File: config.mk
export PLATFORM = asap7
export DESIGN_NAME = axi_slave_regfile
export DESIGN_NICKNAME = d
export VERILOG_FILES = /design/src/rtl/axi_pkg.sv /design/src/rtl/axi_burst_addr_gen.sv /design/src/rtl/axi_slave_regfile.sv
export SDC_FILE = /design/constraint.sdc
export NUM_CORES = 1
export LEC_CHECK = 0
export BUFFER_PORTS_ARGS = -buffer_cell BUFx2_ASAP7_75t_R
export CAP_MARGIN = 10
export CORE_UTILIZATION = 54
export CORNER = TC
export DETAILED_ROUTE_END_ITERATION = 7
export HOLD_SLACK_MARGIN = 5.0
export PLACE_DENSITY = 0.73
export SLEW_MARGIN = 20
export SYNTH_ARGS = -nofsm -noshare
export SYNTH_HDL_FRONTEND = slang
export SYNTH_SLANG_ARGS = --single-unit
File: constraint.sdc
# times in ps, capacitances in fF
create_clock -name ACLK -period 690 [get_ports ACLK]
set_input_delay 69 -clock ACLK [delete_from_list [all_inputs] [get_ports ACLK]]
set_output_delay 69 -clock ACLK [all_outputs]
set_load 2 [all_outputs]
File: src/rtl/axi_pkg.sv
// Shared AXI4 types for the register-file slave: burst/response encodings,
// per-burst control payload and FSM state encodings.
package axi_pkg;

   typedef enum logic [1:0] {
      FIXED = 2'd0,
      INCR  = 2'd1,
      WRAP  = 2'd2,
      RSVD  = 2'd3
   } burst_t;

   typedef enum logic [1:0] {
      OKAY   = 2'd0,
      EXOKAY = 2'd1,
      SLVERR = 2'd2,
      DECERR = 2'd3
   } resp_t;

   typedef struct packed {
      logic [7:0] len;
      logic [2:0] size;
      burst_t     burst;
   } burst_ctl_t;

   typedef enum logic [1:0] {
      W_IDLE = 2'd0,
      W_DATA = 2'd1,
      W_RESP = 2'd2
   } w_state_t;

   typedef enum logic {
      R_IDLE = 1'b0,
      R_DATA = 1'b1
   } r_state_t;

   function automatic logic [7:0] size_bytes(input logic [2:0] size);
      return 8'(8'd1 << size);
   endfunction

endpackage

File: src/rtl/axi_burst_addr_gen.sv
// Combinational per-beat address step, burst legality and register decode.
module axi_burst_addr_gen
   import axi_pkg::*;
#(
   parameter int unsigned           ADDR_WIDTH = 32,
   parameter int unsigned           DATA_WIDTH = 32,
   parameter int unsigned           NUM_REGS   = 16,
   parameter logic [ADDR_WIDTH-1:0] BASE_ADDR  = '0
) (
   input  logic [ADDR_WIDTH-1:0]       addr,
   input  burst_ctl_t                  ctl,
   output logic [ADDR_WIDTH-1:0]       next_addr_c,
   output logic                        beat_err_c,
   output logic [$clog2(NUM_REGS)-1:0] idx_c
);

   localparam int unsigned BYTES      = DATA_WIDTH / 8;
   localparam int unsigned LOG2_BYTES = $clog2(BYTES);
   localparam int unsigned IDX_W      = $clog2(NUM_REGS);
   localparam int unsigned SPAN       = NUM_REGS * BYTES;

   logic [ADDR_WIDTH-1:0] incr_addr;
   logic [ADDR_WIDTH-1:0] wrap_mask;
   logic [ADDR_WIDTH:0]   offset;
   logic                  burst_err;
   logic                  range_err;

   // Borrow bit of the offset flags addresses below the base.
   always_comb begin
      incr_addr = addr + ADDR_WIDTH'(size_bytes(ctl.size));
      wrap_mask = ((ADDR_WIDTH'(ctl.len) + ADDR_WIDTH'(1)) << ctl.size) - ADDR_WIDTH'(1);
      next_addr_c = addr;
      case (ctl.burst)
         INCR:    next_addr_c = incr_addr;
         WRAP:    next_addr_c = (addr & ~wrap_mask) | (incr_addr & wrap_mask);
         default: next_addr_c = addr;
      endcase

      burst_err = (ctl.burst == RSVD) || (ctl.size > 3'(LOG2_BYTES)) ||
                  ((ctl.burst == WRAP) && !(ctl.len inside {8'd1, 8'd3, 8'd7, 8'd15}));

      offset     = {1'b0, addr} - {1'b0, BASE_ADDR};
      range_err  = offset[ADDR_WIDTH] || (offset[ADDR_WIDTH-1:0] >= ADDR_WIDTH'(SPAN));
      beat_err_c = burst_err | range_err;
      idx_c      = offset[LOG2_BYTES +: IDX_W];
   end

endmodule

File: src/rtl/axi_slave_regfile.sv
// AXI4 register file of NUM_REGS words with independent write and read burst
// engines sharing one register array; read data is registered.
module axi_slave_regfile
   import axi_pkg::*;
#(
   parameter int unsigned           ADDR_WIDTH = 32,
   parameter int unsigned           DATA_WIDTH = 32,
   parameter int unsigned           ID_WIDTH   = 4,
   parameter int unsigned           NUM_REGS   = 16,
   parameter logic [ADDR_WIDTH-1:0] BASE_ADDR  = '0
) (
   input  logic                    ACLK,
   input  logic                    ARESETn,
   input  logic [ID_WIDTH-1:0]     AWID,
   input  logic [ADDR_WIDTH-1:0]   AWADDR,
   input  logic [7:0]              AWLEN,
   input  logic [2:0]              AWSIZE,
   input  logic [1:0]              AWBURST,
   input  logic                    AWVALID,
   output logic                    AWREADY,
   input  logic [DATA_WIDTH-1:0]   WDATA,
   input  logic [DATA_WIDTH/8-1:0] WSTRB,
   input  logic                    WLAST,
   input  logic                    WVALID,
   output logic                    WREADY,
   output logic [ID_WIDTH-1:0]     BID,
   output logic [1:0]              BRESP,
   output logic                    BVALID,
   input  logic                    BREADY,
   input  logic [ID_WIDTH-1:0]     ARID,
   input  logic [ADDR_WIDTH-1:0]   ARADDR,
   input  logic [7:0]              ARLEN,
   input  logic [2:0]              ARSIZE,
   input  logic [1:0]              ARBURST,
   input  logic                    ARVALID,
   output logic                    ARREADY,
   output logic [ID_WIDTH-1:0]     RID,
   output logic [DATA_WIDTH-1:0]   RDATA,
   output logic [1:0]              RRESP,
   output logic                    RLAST,
   output logic                    RVALID,
   input  logic                    RREADY
);

   localparam int unsigned BYTES = DATA_WIDTH / 8;
   localparam int unsigned IDX_W = $clog2(NUM_REGS);

   logic [DATA_WIDTH-1:0] regs [NUM_REGS];

   // ---------------- write path ----------------
   w_state_t              w_state, w_state_d;
   logic [ID_WIDTH-1:0]   aw_id;
   logic [ADDR_WIDTH-1:0] aw_addr;
   burst_ctl_t            aw_ctl;
   logic [7:0]            w_cnt;
   logic                  w_err;
   logic                  aw_hs, w_hs, w_end, w_mismatch, w_we;
   logic [ADDR_WIDTH-1:0] w_next_addr;
   logic                  w_beat_err;
   logic [IDX_W-1:0]      w_idx;

   axi_burst_addr_gen #(
      .ADDR_WIDTH (ADDR_WIDTH),
      .DATA_WIDTH (DATA_WIDTH),
      .NUM_REGS   (NUM_REGS),
      .BASE_ADDR  (BASE_ADDR)
   ) u_waddr (
      .addr        (aw_addr),
      .ctl         (aw_ctl),
      .next_addr_c (w_next_addr),
      .beat_err_c  (w_beat_err),
      .idx_c       (w_idx)
   );

   always_ff @(posedge ACLK) begin
      if (!ARESETn) w_state <= W_IDLE;
      else          w_state <= w_state_d;
   end

   // A beat ends the burst on WLAST or when the counter runs out, whichever is first.
   always_comb begin
      w_state_d  = w_state;
      aw_hs      = 1'b0;
      w_hs       = 1'b0;
      w_end      = 1'b0;
      w_mismatch = 1'b0;
      w_we       = 1'b0;
      case (w_state)
         W_IDLE: begin
            aw_hs = AWVALID && AWREADY;
            if (aw_hs) w_state_d = W_DATA;
         end
         W_DATA: begin
            w_hs = WVALID && WREADY;
            if (w_hs) begin
               w_we       = !w_beat_err;
               w_mismatch = WLAST ^ (w_cnt == 8'd0);
               w_end      = WLAST || (w_cnt == 8'd0);
               if (w_end) w_state_d = W_RESP;
            end
         end
         W_RESP: begin
            if (BVALID && BREADY) w_state_d = W_IDLE;
         end
         default: w_state_d = W_IDLE;
      endcase
   end

   always_ff @(posedge ACLK) begin
      if (!ARESETn) begin
         AWREADY <= 1'b1;
         WREADY  <= 1'b0;
         BVALID  <= 1'b0;
         BID     <= '0;
         BRESP   <= OKAY;
         aw_id   <= '0;
         aw_addr <= '0;
         aw_ctl  <= '0;
         w_cnt   <= '0;
         w_err   <= 1'b0;
      end else begin
         AWREADY <= (w_state_d == W_IDLE);
         WREADY  <= (w_state_d == W_DATA);
         BVALID  <= (w_state_d == W_RESP);
         if (aw_hs) begin
            aw_id   <= AWID;
            aw_addr <= AWADDR;
            aw_ctl  <= '{len: AWLEN, size: AWSIZE, burst: burst_t'(AWBURST)};
            w_cnt   <= AWLEN;
            w_err   <= 1'b0;
         end
         if (w_hs) begin
            aw_addr <= w_next_addr;
            w_cnt   <= w_cnt - 8'd1;
            w_err   <= w_err | w_beat_err;
         end
         if (w_end) begin
            BID   <= aw_id;
            BRESP <= (w_err || w_beat_err || w_mismatch) ? SLVERR : OKAY;
         end
      end
   end

   always_ff @(posedge ACLK) begin
      if (!ARESETn) begin
         for (int unsigned i = 0; i < NUM_REGS; i++) regs[i] <= '0;
      end else if (w_we) begin
         for (int unsigned b = 0; b < BYTES; b++)
            if (WSTRB[b]) regs[w_idx][8*b +: 8] <= WDATA[8*b +: 8];
      end
   end

   // ---------------- read path ----------------
   r_state_t              r_state, r_state_d;
   logic [ADDR_WIDTH-1:0] ar_addr;
   burst_ctl_t            ar_ctl;
   logic [7:0]            r_cnt;
   logic                  ar_hs, r_hs, r_load;
   logic [ADDR_WIDTH-1:0] rg_addr;
   burst_ctl_t            rg_ctl;
   logic [ADDR_WIDTH-1:0] r_next_addr;
   logic                  r_beat_err;
   logic [IDX_W-1:0]      r_idx;

   axi_burst_addr_gen #(
      .ADDR_WIDTH (ADDR_WIDTH),
      .DATA_WIDTH (DATA_WIDTH),
      .NUM_REGS   (NUM_REGS),
      .BASE_ADDR  (BASE_ADDR)
   ) u_raddr (
      .addr        (rg_addr),
      .ctl         (rg_ctl),
      .next_addr_c (r_next_addr),
      .beat_err_c  (r_beat_err),
      .idx_c       (r_idx)
   );

   always_ff @(posedge ACLK) begin
      if (!ARESETn) r_state <= R_IDLE;
      else          r_state <= r_state_d;
   end

   // Beat 0 decodes straight from the AR payload; later beats from the stepped address.
   always_comb begin
      r_state_d = r_state;
      ar_hs     = 1'b0;
      r_hs      = 1'b0;
      r_load    = 1'b0;
      rg_addr   = ar_addr;
      rg_ctl    = ar_ctl;
      case (r_state)
         R_IDLE: begin
            rg_addr = ARADDR;
            rg_ctl  = '{len: ARLEN, size: ARSIZE, burst: burst_t'(ARBURST)};
            ar_hs   = ARVALID && ARREADY;
            r_load  = ar_hs;
            if (ar_hs) r_state_d = R_DATA;
         end
         R_DATA: begin
            r_hs   = RVALID && RREADY;
            r_load = r_hs && !RLAST;
            if (r_hs && RLAST) r_state_d = R_IDLE;
         end
         default: r_state_d = R_IDLE;
      endcase
   end

   always_ff @(posedge ACLK) begin
      if (!ARESETn) begin
         ARREADY <= 1'b1;
         RVALID  <= 1'b0;
         RLAST   <= 1'b0;
         RID     <= '0;
         RDATA   <= '0;
         RRESP   <= OKAY;
         ar_addr <= '0;
         ar_ctl  <= '0;
         r_cnt   <= '0;
      end else begin
         ARREADY <= (r_state_d == R_IDLE);
         RVALID  <= (r_state_d == R_DATA);
         if (ar_hs) begin
            RID    <= ARID;
            ar_ctl <= rg_ctl;
            r_cnt  <= ARLEN;
            RLAST  <= (ARLEN == 8'd0);
         end else if (r_load) begin
            r_cnt <= r_cnt - 8'd1;
            RLAST <= (r_cnt == 8'd1);
         end else if (r_hs) begin
            RLAST <= 1'b0;
         end
         if (r_load) begin
            ar_addr <= r_next_addr;
            RDATA   <= r_beat_err ? '0 : regs[r_idx];
            RRESP   <= r_beat_err ? SLVERR : OKAY;
         end
      end
   end

endmodule

==> results of run 1 <==
sequential cells by signal (all words and copies together) (netlist names):
register / count
w_cnt: 8
RDATA: 32
BID: 4
RVALID: 1
ar_ctl: 13
RRESP: 1
w_state: 2
w_err: 1
BRESP: 1
aw_id: 4
aw_addr: 32
r_cnt: 8
ar_addr: 32
RLAST: 1
AWREADY: 1
regs: 512
aw_ctl: 13
ARREADY: 1
RID: 4
power by group through the flow:
stage | Combinational, mW | Sequential, mW | Clock, mW
floorplan | 0.621 | 1.26 | 0
global placement | 0.687 | 1.27 | 0
detailed placement | 0.690 | 1.27 | 0
CTS | 0.693 | 1.24 | 0.881
global route | 0.730 | 1.23 | 0.915
finish | 0.704 | 1.23 | 0.880
worst paths after layout:
path	start	to	cells after the start
min	AWLEN[1]	w_cnt[1]	3
max reg2reg	RVALID	RRESP[1]	10
max	RVALID	RRESP[1]	10
min reg2reg	ar_ctl[8]	ar_ctl[8]	1
worst max-delay path, cell delays in order (launching register included):
cell	delay, ps
DFFHQNx3	99
BUFx24	49
NAND2x1	49
OA21x2	29
AND4x1	28
AND5x1	43
AND5x1	41
AND5x1	46
AND5x2	62
INVx3	61
OA211x2	66
through the flow:
stage	instances	area [µm²]	power, mW	setup WS (ps)
floorplan	4870	559	1.88	59.3
finish	5117	578	2.82	43.2
global route	5117	578	2.88	31.4
global placement	5030	559	1.96	92.5
CTS	5112	576	2.81	86.5
detailed placement	5030	559	1.96	84.6
metal layers:
metal	GRT usage [%]	wire length, µm	vias up
M3	28.1	6780	3365
M1	-	-	16600
M4	3.11	1840	234
M2	35.0	5260	23800
M6	0	2	0
M7	0	0	-
M5	2.97	436	6
cells in the final DEF (no fill, tap or decap), types with 6 or more instances in the layout:
cell type,n
AND2x2,145
AND3x1,776
AND4x1,55
AND5x1,16
AO211x2,6
AO21x1,993
AO221x1,14
AO22x1,7
AO32x1,12
AOI211x1,18
AOI21x1,41
AOI22x1,6
BUFx10,9
BUFx16f,35
BUFx2,210
BUFx3,32
BUFx6f,9
BUFx8,6
DFFHQNx1,670
INVx1,640
INVx3,6
NAND2x1,230
NAND3x1,8
NOR2x1,105
NOR3x1,10
OA211x2,236
OA21x2,158
OA31x2,6
OAI21x1,71
OAI22x1,26
OR2x2,43
OR3x1,81
OR4x1,29
OR5x1,9
XNOR2x2,47
XOR2x2,17
cell families after synthesis:
| group | count (synthesis) |
|---|---|
| and+or+nand+nor | 1511 |
| buffers and inverters | 1013 |
| AOI/OAI and AO/OA | 1605 |
| adders and majority gates | 2 |
| other | 1 |
| xor gates and xnor gates | 66 |
| DFF | 671 |
final cells by class:
| class | count | area (µm²) | share of cell area, % |
|---|---|---|---|
| timing repair buffer | 252 | 21.6 | 3.74 |
| tie | 2 | 0.0875 | 0.0151 |
| clock buffer | 59 | 14.7 | 2.55 |
| tap | 296 | 8.63 | 1.49 |
| clock inverter | 11 | 1.33 | 0.230 |
| sequential | 671 | 196 | 33.9 |
| multi-input combinational | 3184 | 308 | 53.2 |
| inverter | 642 | 28.1 | 4.87 |
timing repair:
item,4_1_cts,5_1_grt
endpoints found under the setup margin,0,0
endpoints found under the hold margin,11,2
gates resized for setup,0,0
hold buffers,12,2
==> results.py, run 1 <==
metrics = {
    "setup_path": {
        "crit_path_end_kind": "flip-flop",
        "cp_data_arrival_time_ps": 737,
        "cp-start-kind": "flip-flop",
        "worstPathMaxFanout": 98,
        "crit_type": "flip-flop to flip-flop",
        "reg2reg_slack_ps": 43,
        "required_ps": 780,
    },
    "clock_network": {
        "htree_levels": 2,
        "cts_tree": "done",
        "clock-sinks": 671,
        "cts_setup_buffers": 0,
        "path_clk_slew_ps": 17,
        "clk-insertion-delay-late_ps": 106,
        "cts_made_buffers": 39,
        "clockBufferDepth": 3,
        "cts-root-buf": "BUFx8",
    },
    "synthesis": {
        "synthAdderAreaFrac_pct": 0.0730,
        "yosys_most_used_dff": "DFFHQNx1",
        "netlist_instances": 4869,
        "yosysMostFrequentCell": "AO21x1",
        "ys_warn_count": 1,
        "synthTopCellsByCount": "993 x AO21x1, 776 x AND3x1, 671 x DFFHQNx1, 640 x INVx1, 355 x BUFx2",
        "yosys.area_share.simple_pct": 24.3,
        "synth_xor_area_share_pct": 1.90,
        "async_flop_share_pct": 0,
        "synth-seq-cells": 671,
        "synth_comb_area_leader": "compound AO/OA/AOI/OAI gates",
        "synth_cell_types": 47,
        "synth_top_area_share_pct": 35.0,
        "synth_area_um2": 559,
        "postSynthAreaPerCell_um2": 0.115,
        "synth_area_leader_cell": "DFFHQNx1",
        "synth-compound-area-share_pct": 28.7,
        "yosysSeqAreaShare_pct": 35.0,
        "synth_area_leaders": "DFFHQNx1 35%, AO21x1 16%, AND3x1 12%, INVx1 5.0%, OA211x2 4.9%",
    },
    "routing": {
        "vias": 43900,
        "dr.first_iter.drc_count": 1263,
        "wl_um": 14300,
        "drc_errors": 0,
        "dr.pass1.iters": 5,
        "viasPerCell": 8.58,
        "wl_per_cell_um": 2.80,
        "postRouteAntennaNets": 0,
    },
    "layout": {
        "nets": 4936,
        "num-fill-cells": 5596,
        "final_util_pct": 56.4,
        "area_delta_synth_final_pct": 3.28,
        "drive_gt1_share_pct": 20.6,
        "insertedDiodeCount": 0,
    },
    "job": {
        "drv_cap": 0,
    },
    "outcome": {
        "status": "finished clean",
    },
    "grt": {
        "grt_max_degree": 175,
        "grt_pass1_vias": 37800,
        "grt.total_usage_pct": 14.2,
        "grt_overflow_total": 0,
        "grt_pass1_wl_um": 21200,
    },
    "floorplanning": {
        "dieArea_mm2": 0.00117,
        "die_x_um": 34.2,
        "initial_core_util_pct": 54.6,
        "ios": 192,
        "die_y_um": 34.2,
        "rows": 118,
        "core_area_mm2": 0.00102,
    },
    "sta": {
        "tns_ps": 0,
        "period_minus_slack_ps": 647,
        "tightest_slew_ps": 271,
        "clock_skew_ps": 12.5,
        "hold_violations": 0,
        "slew_violations": 0,
        "fin_crit_sh_pct": 93.7,
        "finalSetupViolCount": 0,
        "fmax_mhz": 1550,
        "rsz0062_at_grt": "no",
        "max-slew-margin-rel_pct": 15.3,
        "hold_ws_ps": 13.9,
    },
    "pwr": {
        "p_clk_share_pct": 31.2,
        "p_per_area_mw_per_mm2": 4880,
        "power.internal_mw": 1.97,
        "p_seq_share_pct": 43.8,
        "p_sw_uw": 848,
        "p_leak_nw": 540,
        "swShare_pct": 30.1,
        "ir_drop_mv": 3.39,
        "combinationalPowerShare_pct": 25.0,
    },
    "placed_design": {
        "numPortBuffers": 189,
        "gp_congestion": 0.574,
        "hpwl_um": 8940,
    },
    "min_path": {
        "hold_class": "input pin to flip-flop",
    },
}
(Power assumes the default switching activity.)
==> inputs of run 2 (changes only) <==
Settings changed: CTS_BUF_LIST set to BUFx2_ASAP7_75t_R, CTS_CLUSTER_SIZE set to 25.
==> run 2 against run 1 <==
Against the previous run: the flow now finishes with violations (slew limit); sequential power barely moved; combinational power is 5.3% higher; sequential share of layout area decreased by 1.2 points; global-route usage is 0.50 points higher; hold slack better by 6.1 ps; first-iteration DRC count grew 12%; non-clock buffer count increased by 325; via count up 5.5%; critical path type unchanged.
==> results.py, run 2 (same netlist as run 1, synthesis figures left out) <==
metrics = {
    "outcome": {
        "status": "finished, violations left",
        "violations": "slew limit",
    },
    "clock_network": {
        "clk-insertion-delay-late_ps": 139,
        "cts_resized": 0,
        "clockBufferDepth": 3,
        "cts-root-buf": "BUFx2",
        "cts_setup_buffers": 0,
        "cts_hold_buffers": 266,
        "cts_made_buffers": 117,
        "cts_tree": "done",
        "path_clk_slew_ps": 28,
        "clock-sinks": 671,
        "htree_levels": 3,
    },
    "layout": {
        "final_common_cell": "AO21x1",
        "nets": 5339,
        "multi_input_area_um2": 308,
        "final_cell_mix": "993 x AO21x1, 776 x AND3x1, 703 x BUFx2",
        "seqCellArea_um2": 196,
        "area_delta_synth_final_pct": 7.18,
        "top_register": "regs",
        "drive_gt1_share_pct": 27.3,
        "largest_register_ffs": 512,
        "insertedDiodeCount": 0,
        "num-fill-cells": 5600,
    },
    "job": {
        "drv_cap": 0,
    },
    "routing": {
        "postRouteAntennaNets": 0,
        "wl_per_cell_um": 2.68,
        "dr.first_iter.drc_count": 1417,
        "wl_m2_um": 5320,
        "vias": 46300,
        "wl_um": 14900,
        "drc_errors": 0,
        "viasPerCell": 8.32,
        "highest_layer": "M6",
        "m3WireLength_um": 7200,
        "wl_m4_um": 1990,
        "dr.pass1.iters": 5,
    },
    "floorplanning": {
        "initial_core_util_pct": 54.6,
        "ios": 192,
        "die_y_um": 34.2,
        "dieArea_mm2": 0.00117,
        "die_x_um": 34.2,
        "core_area_mm2": 0.00102,
        "rows": 118,
    },
    "placed_design": {
        "gp_congestion": 0.574,
        "hpwl_um": 8940,
        "numPortBuffers": 189,
    },
    "setup_path": {
        "worstPathMaxFanout": 98,
        "cp_data_arrival_time_ps": 782,
        "crit_path_end_kind": "flip-flop",
        "cp-start-kind": "flip-flop",
        "required_ps": 817,
        "crit_type": "flip-flop to flip-flop",
    },
    "grt": {
        "grt_overflow_total": 0,
        "grt_max_degree": 175,
        "grt.total_usage_pct": 14.7,
        "grt_pass1_vias": 39900,
        "grt_pass1_wl_um": 22000,
    },
    "sta": {
        "fin_crit_sh_pct": 95.0,
        "finalSetupViolCount": 0,
        "slew_violations": 65,
        "period_minus_slack_ps": 656,
        "clock_skew_ps": 16.0,
        "tightest_slew_ps": 376,
        "tns_ps": 0,
        "fmax_mhz": 1520,
        "max-slew-margin-rel_pct": -17.7,
        "hold_violations": 0,
        "hold_ws_ps": 20.0,
        "rsz0062_at_grt": "no",
    },
    "min_path": {
        "hold_class": "input pin to flip-flop",
    },
    "pwr": {
        "ir_drop_mv": 2.37,
        "p_leak_nw": 553,
        "p_per_area_mw_per_mm2": 4430,
    },
}
run 2: cell count changes in the layout (fill, tap and decap cells not counted), moves of 2 or more:
cell	change
BUFx10	-5
BUFx16f	-35
BUFx2	+493
BUFx4f	-5
BUFx8	-5
INVx2	+11
INVx5	-2
INVx6	-2
run 2: final cells by class:
type | instances | area share [%]
Clock buffer | 176 | 2.14
Clock inverter | 17 | 0.224
Sequential cell | 671 | 32.6
Timing Repair Buffer | 577 | 7.55
Tie cell | 2 | 0.0146
Multi-Input combinational cell | 3184 | 51.3
Inverter | 642 | 4.69
Tap cell | 296 | 1.44
run 2: through the flow:
stage | cell area, µm² | power (mW) | instances | utilization [%] | setup slack, ps
final | 600 | 2.66 | 5565 | 58.6 | 34.2
after global routing | 600 | 2.73 | 5565 | 58.6 | 25.6
after CTS | 593 | 2.63 | 5489 | 57.9 | 76.0
after detailed placement | 559 | 1.96 | 5030 | 54.6 | 84.6
after global placement | 559 | 1.96 | 5030 | 54.6 | 92.5
after floorplan | 559 | 1.88 | 4870 | - | 59.3
run 2: worst max-delay path: stages (launching register included):
cell      delay, ps
DFFHQNx3        102
BUFx24           49
NAND2x1          52
OA21x2           30
AND4x1           28
AND5x1           43
AND5x1           41
AND5x1           45
AND5x2           62
INVx3            61
OA211x2          65
run 2: power by group:
group,switching [mW],internal [mW],total [mW]
Clock,0.433,0.259,0.692
Combinational,0.394,0.346,0.741
Sequential,0.0372,1.19,1.22
run 2: worst paths after layout:
kind | startpoint | end | slack, ps | depth (start not counted)
worst max-delay path | RVALID | RRESP[1] | 34 | 10
worst max register to register | RVALID | RRESP[1] | 34 | 10
worst min register to register | ar_ctl[8] | ar_ctl[8] | 60 | 1
worst min-delay path | ARADDR[28] | ar_addr[28] | 20 | 7
run 2: routing by layer:
layer | global-route usage, % | vias up
M1 | - | 17400
M2 | 35.3 | 25000
M3 | 29.4 | 3594
M4 | 3.87 | 351
M5 | 3.02 | 4
M6 | 0 | 0
M7 | 0 | -
==> inputs of run 3 (changes only) <==
Settings changed: CELL_PAD_IN_SITES_DETAIL_PLACEMENT set to 1, CELL_PAD_IN_SITES_GLOBAL_PLACEMENT set to 1, CORE_UTILIZATION 54 to 50, PLACE_DENSITY 0.73 to unset, PLACE_DENSITY_LB_ADDON set to 0.1.
==> run 3 against run 2 <==
Against the previous run: the run still ends with slew limit unresolved; sequential share of layout area down 0.21 points; die area up 7.5%; combinational power up 3%; wire length up 12%; clock power up 5.6%; core utilization down 4.1 points; cell area up 0.63%; flip-flop and latch count unchanged; critical path type unchanged; critical endpoint is now RDATA[20].
==> results.py, run 3 (same netlist as run 1, synthesis figures left out) <==
metrics = {
    "sta": {
        "tightest_slew_ps": 332,
        "max-slew-margin-rel_pct": -3.86,
        "clock_skew_ps": 19.8,
        "rsz0062_at_grt": "no",
        "period_minus_slack_ps": 663,
        "slew_violations": 28,
        "fin_crit_sh_pct": 96.1,
        "tns_ps": 0,
        "hold_violations": 0,
        "finalSetupViolCount": 0,
        "setup_ws_ps": 26.7,
        "fmax_mhz": 1510,
    },
    "clock_network": {
        "clockBufferDepth": 3,
        "cts-root-buf": "BUFx2",
        "clock-sinks": 671,
        "cts_made_buffers": 121,
        "cts_tree": "done",
        "path_clk_slew_ps": 27,
        "htree_levels": 3,
        "clk-insertion-delay-late_ps": 140,
    },
    "pwr": {
        "p_per_area_mw_per_mm2": 4500,
        "p_leak_nw": 558,
        "p_clk_share_pct": 26.9,
        "p_sw_uw": 892,
        "power.internal_mw": 1.82,
        "ir_drop_mv": 1.56,
        "combinationalPowerShare_pct": 28.0,
        "swShare_pct": 32.9,
        "p_seq_share_pct": 45.1,
    },
    "setup_path": {
        "cp_common_cell": "AO21x1",
        "cp_data_arrival_time_ps": 779,
        "path_buf_inv": 4,
        "reg2reg_slack_ps": 27,
        "reg2regPathDepth": 13,
        "r2r-start": "RVALID",
        "cp-start-kind": "flip-flop",
        "worstPathMaxFanout": 107,
        "crit_cells": 13,
        "rr_endpoint": "RDATA[20]",
        "path_cells": "BUFx6f, NAND2x1, NAND2x1, BUFx24, BUFx24, BUFx24, AO21x1, AO21x1, AO21x1, AO21x1, OA21x2, OAI22x1, AND2x2",
        "cp_slowest_cell": "DFFHQNx3",
        "required_ps": 805,
        "cp-endpoint": "RDATA[20]",
        "crit_path_end_kind": "flip-flop",
        "crit_family": "buffers and inverters",
        "max_stage_delay_ps": 107,
        "crit_path_start": "RVALID",
        "crit_type": "flip-flop to flip-flop",
    },
    "placed_design": {
        "place_ws_ps": 62.9,
        "hpwl_um": 9970,
        "gp_congestion": 0.574,
        "numPortBuffers": 189,
    },
    "layout": {
        "final_common_cell": "AO21x1",
        "largest_register_ffs": 512,
        "insertedDiodeCount": 0,
        "num-fill-cells": 8393,
        "nets": 5361,
        "final_util_pct": 54.4,
        "drive_gt1_share_pct": 27.9,
        "top_register": "regs",
        "area_delta_synth_final_pct": 7.86,
        "final_cell_mix": "993 x AO21x1, 776 x AND3x1, 734 x BUFx2",
    },
    "grt": {
        "grt_pass1_wl_um": 24000,
        "grt_overflow_total": 0,
        "grt_max_degree": 212,
        "grt_pass1_vias": 41300,
        "grt.total_usage_pct": 15.0,
    },
    "routing": {
        "dr.pass1.iters": 4,
        "dr.first_iter.drc_count": 1095,
        "wl_per_cell_um": 2.96,
        "vias": 47200,
        "viasPerCell": 8.41,
        "postRouteAntennaNets": 0,
        "wl_um": 16600,
        "drc_errors": 0,
    },
    "floorplanning": {
        "rows": 123,
        "die_x_um": 35.4,
        "dieArea_mm2": 0.00126,
        "ios": 192,
        "initial_core_util_pct": 50.5,
        "die_y_um": 35.4,
        "core_area_mm2": 0.00111,
    },
    "min_path": {
        "hp-start": "ARESETn",
        "hold_class": "input pin to flip-flop",
        "holdPathStages": 4,
    },
    "job": {
        "drv_cap": 0,
    },
    "outcome": {
        "violations": "slew limit",
        "status": "finished, violations left",
    },
}
run 3: worst min-delay path, stage by stage:
cell and delay (ps):
BUFx2 15, BUFx2 18, BUFx8 38, OA21x2 33
run 3: power groups by stage:
stage,Clock (mW),Sequential (mW),Combinational (mW)
final,0.731,1.22,0.760
after floorplan,0,1.26,0.621
after global routing,0.779,1.23,0.787
after detailed placement,0,1.27,0.704
after global placement,0,1.27,0.701
after CTS,0.732,1.22,0.736
run 3: area by class of cell:
| type | count | area (µm²) | share of cell area [%] |
|---|---|---|---|
| multi-input combinational | 3184 | 308 | 51.0 |
| tap | 308 | 8.98 | 1.49 |
| sequential | 671 | 196 | 32.4 |
| clock buffer | 195 | 14.2 | 2.36 |
| clock inverter | 21 | 1.25 | 0.208 |
| tie | 2 | 0.0875 | 0.0145 |
| timing repair buffer | 595 | 47.4 | 7.86 |
| inverter | 642 | 28.1 | 4.66 |
run 3: layer usage:
metal | vias up | routed length (µm) | GRT usage (%)
M7 | - | 0 | 0
M6 | 0 | 0 | 0
M5 | 2 | 371 | 2.80
M4 | 315 | 1630 | 2.87
M3 | 2858 | 8250 | 31.1
M2 | 26600 | 6390 | 36.1
M1 | 17500 | - | -
run 3: worst min path at each step:
| stage | endpoint | slack, ps |
|---|---|---|
| after floorplan | ar_ctl[8] | 54 |
| after global placement | ar_ctl[8] | 59 |
| after detailed placement | ar_ctl[8] | 58 |
| after CTS | regs[10][30] | 5 |
| after global routing | aw_addr[9] | 4 |
| final | ar_addr[1] | 22 |
run 3: through the flow:
| stage | area, µm² | cells | hold slack [ps] | power (mW) |
|---|---|---|---|---|
| after detailed placement | 560 | 5046 | 58.2 | 1.98 |
| after floorplan | 559 | 4870 | 53.7 | 1.88 |
| after global routing | 603 | 5618 | 4.47 | 2.79 |
| final | 603 | 5618 | 22.0 | 2.72 |
| after CTS | 596 | 5538 | 5.06 | 2.69 |
| after global placement | 560 | 5046 | 59.0 | 1.97 |
run 3: repair_timing:
| item | CTS | global route |
|---|---|---|
| hold buffers | 276 | 75 |
| endpoints found under the setup margin | 0 | 0 |
| setup buffers | 0 | 0 |
| gates resized for setup | 0 | 0 |
| hold endpoints to repair | 634 | 211 |
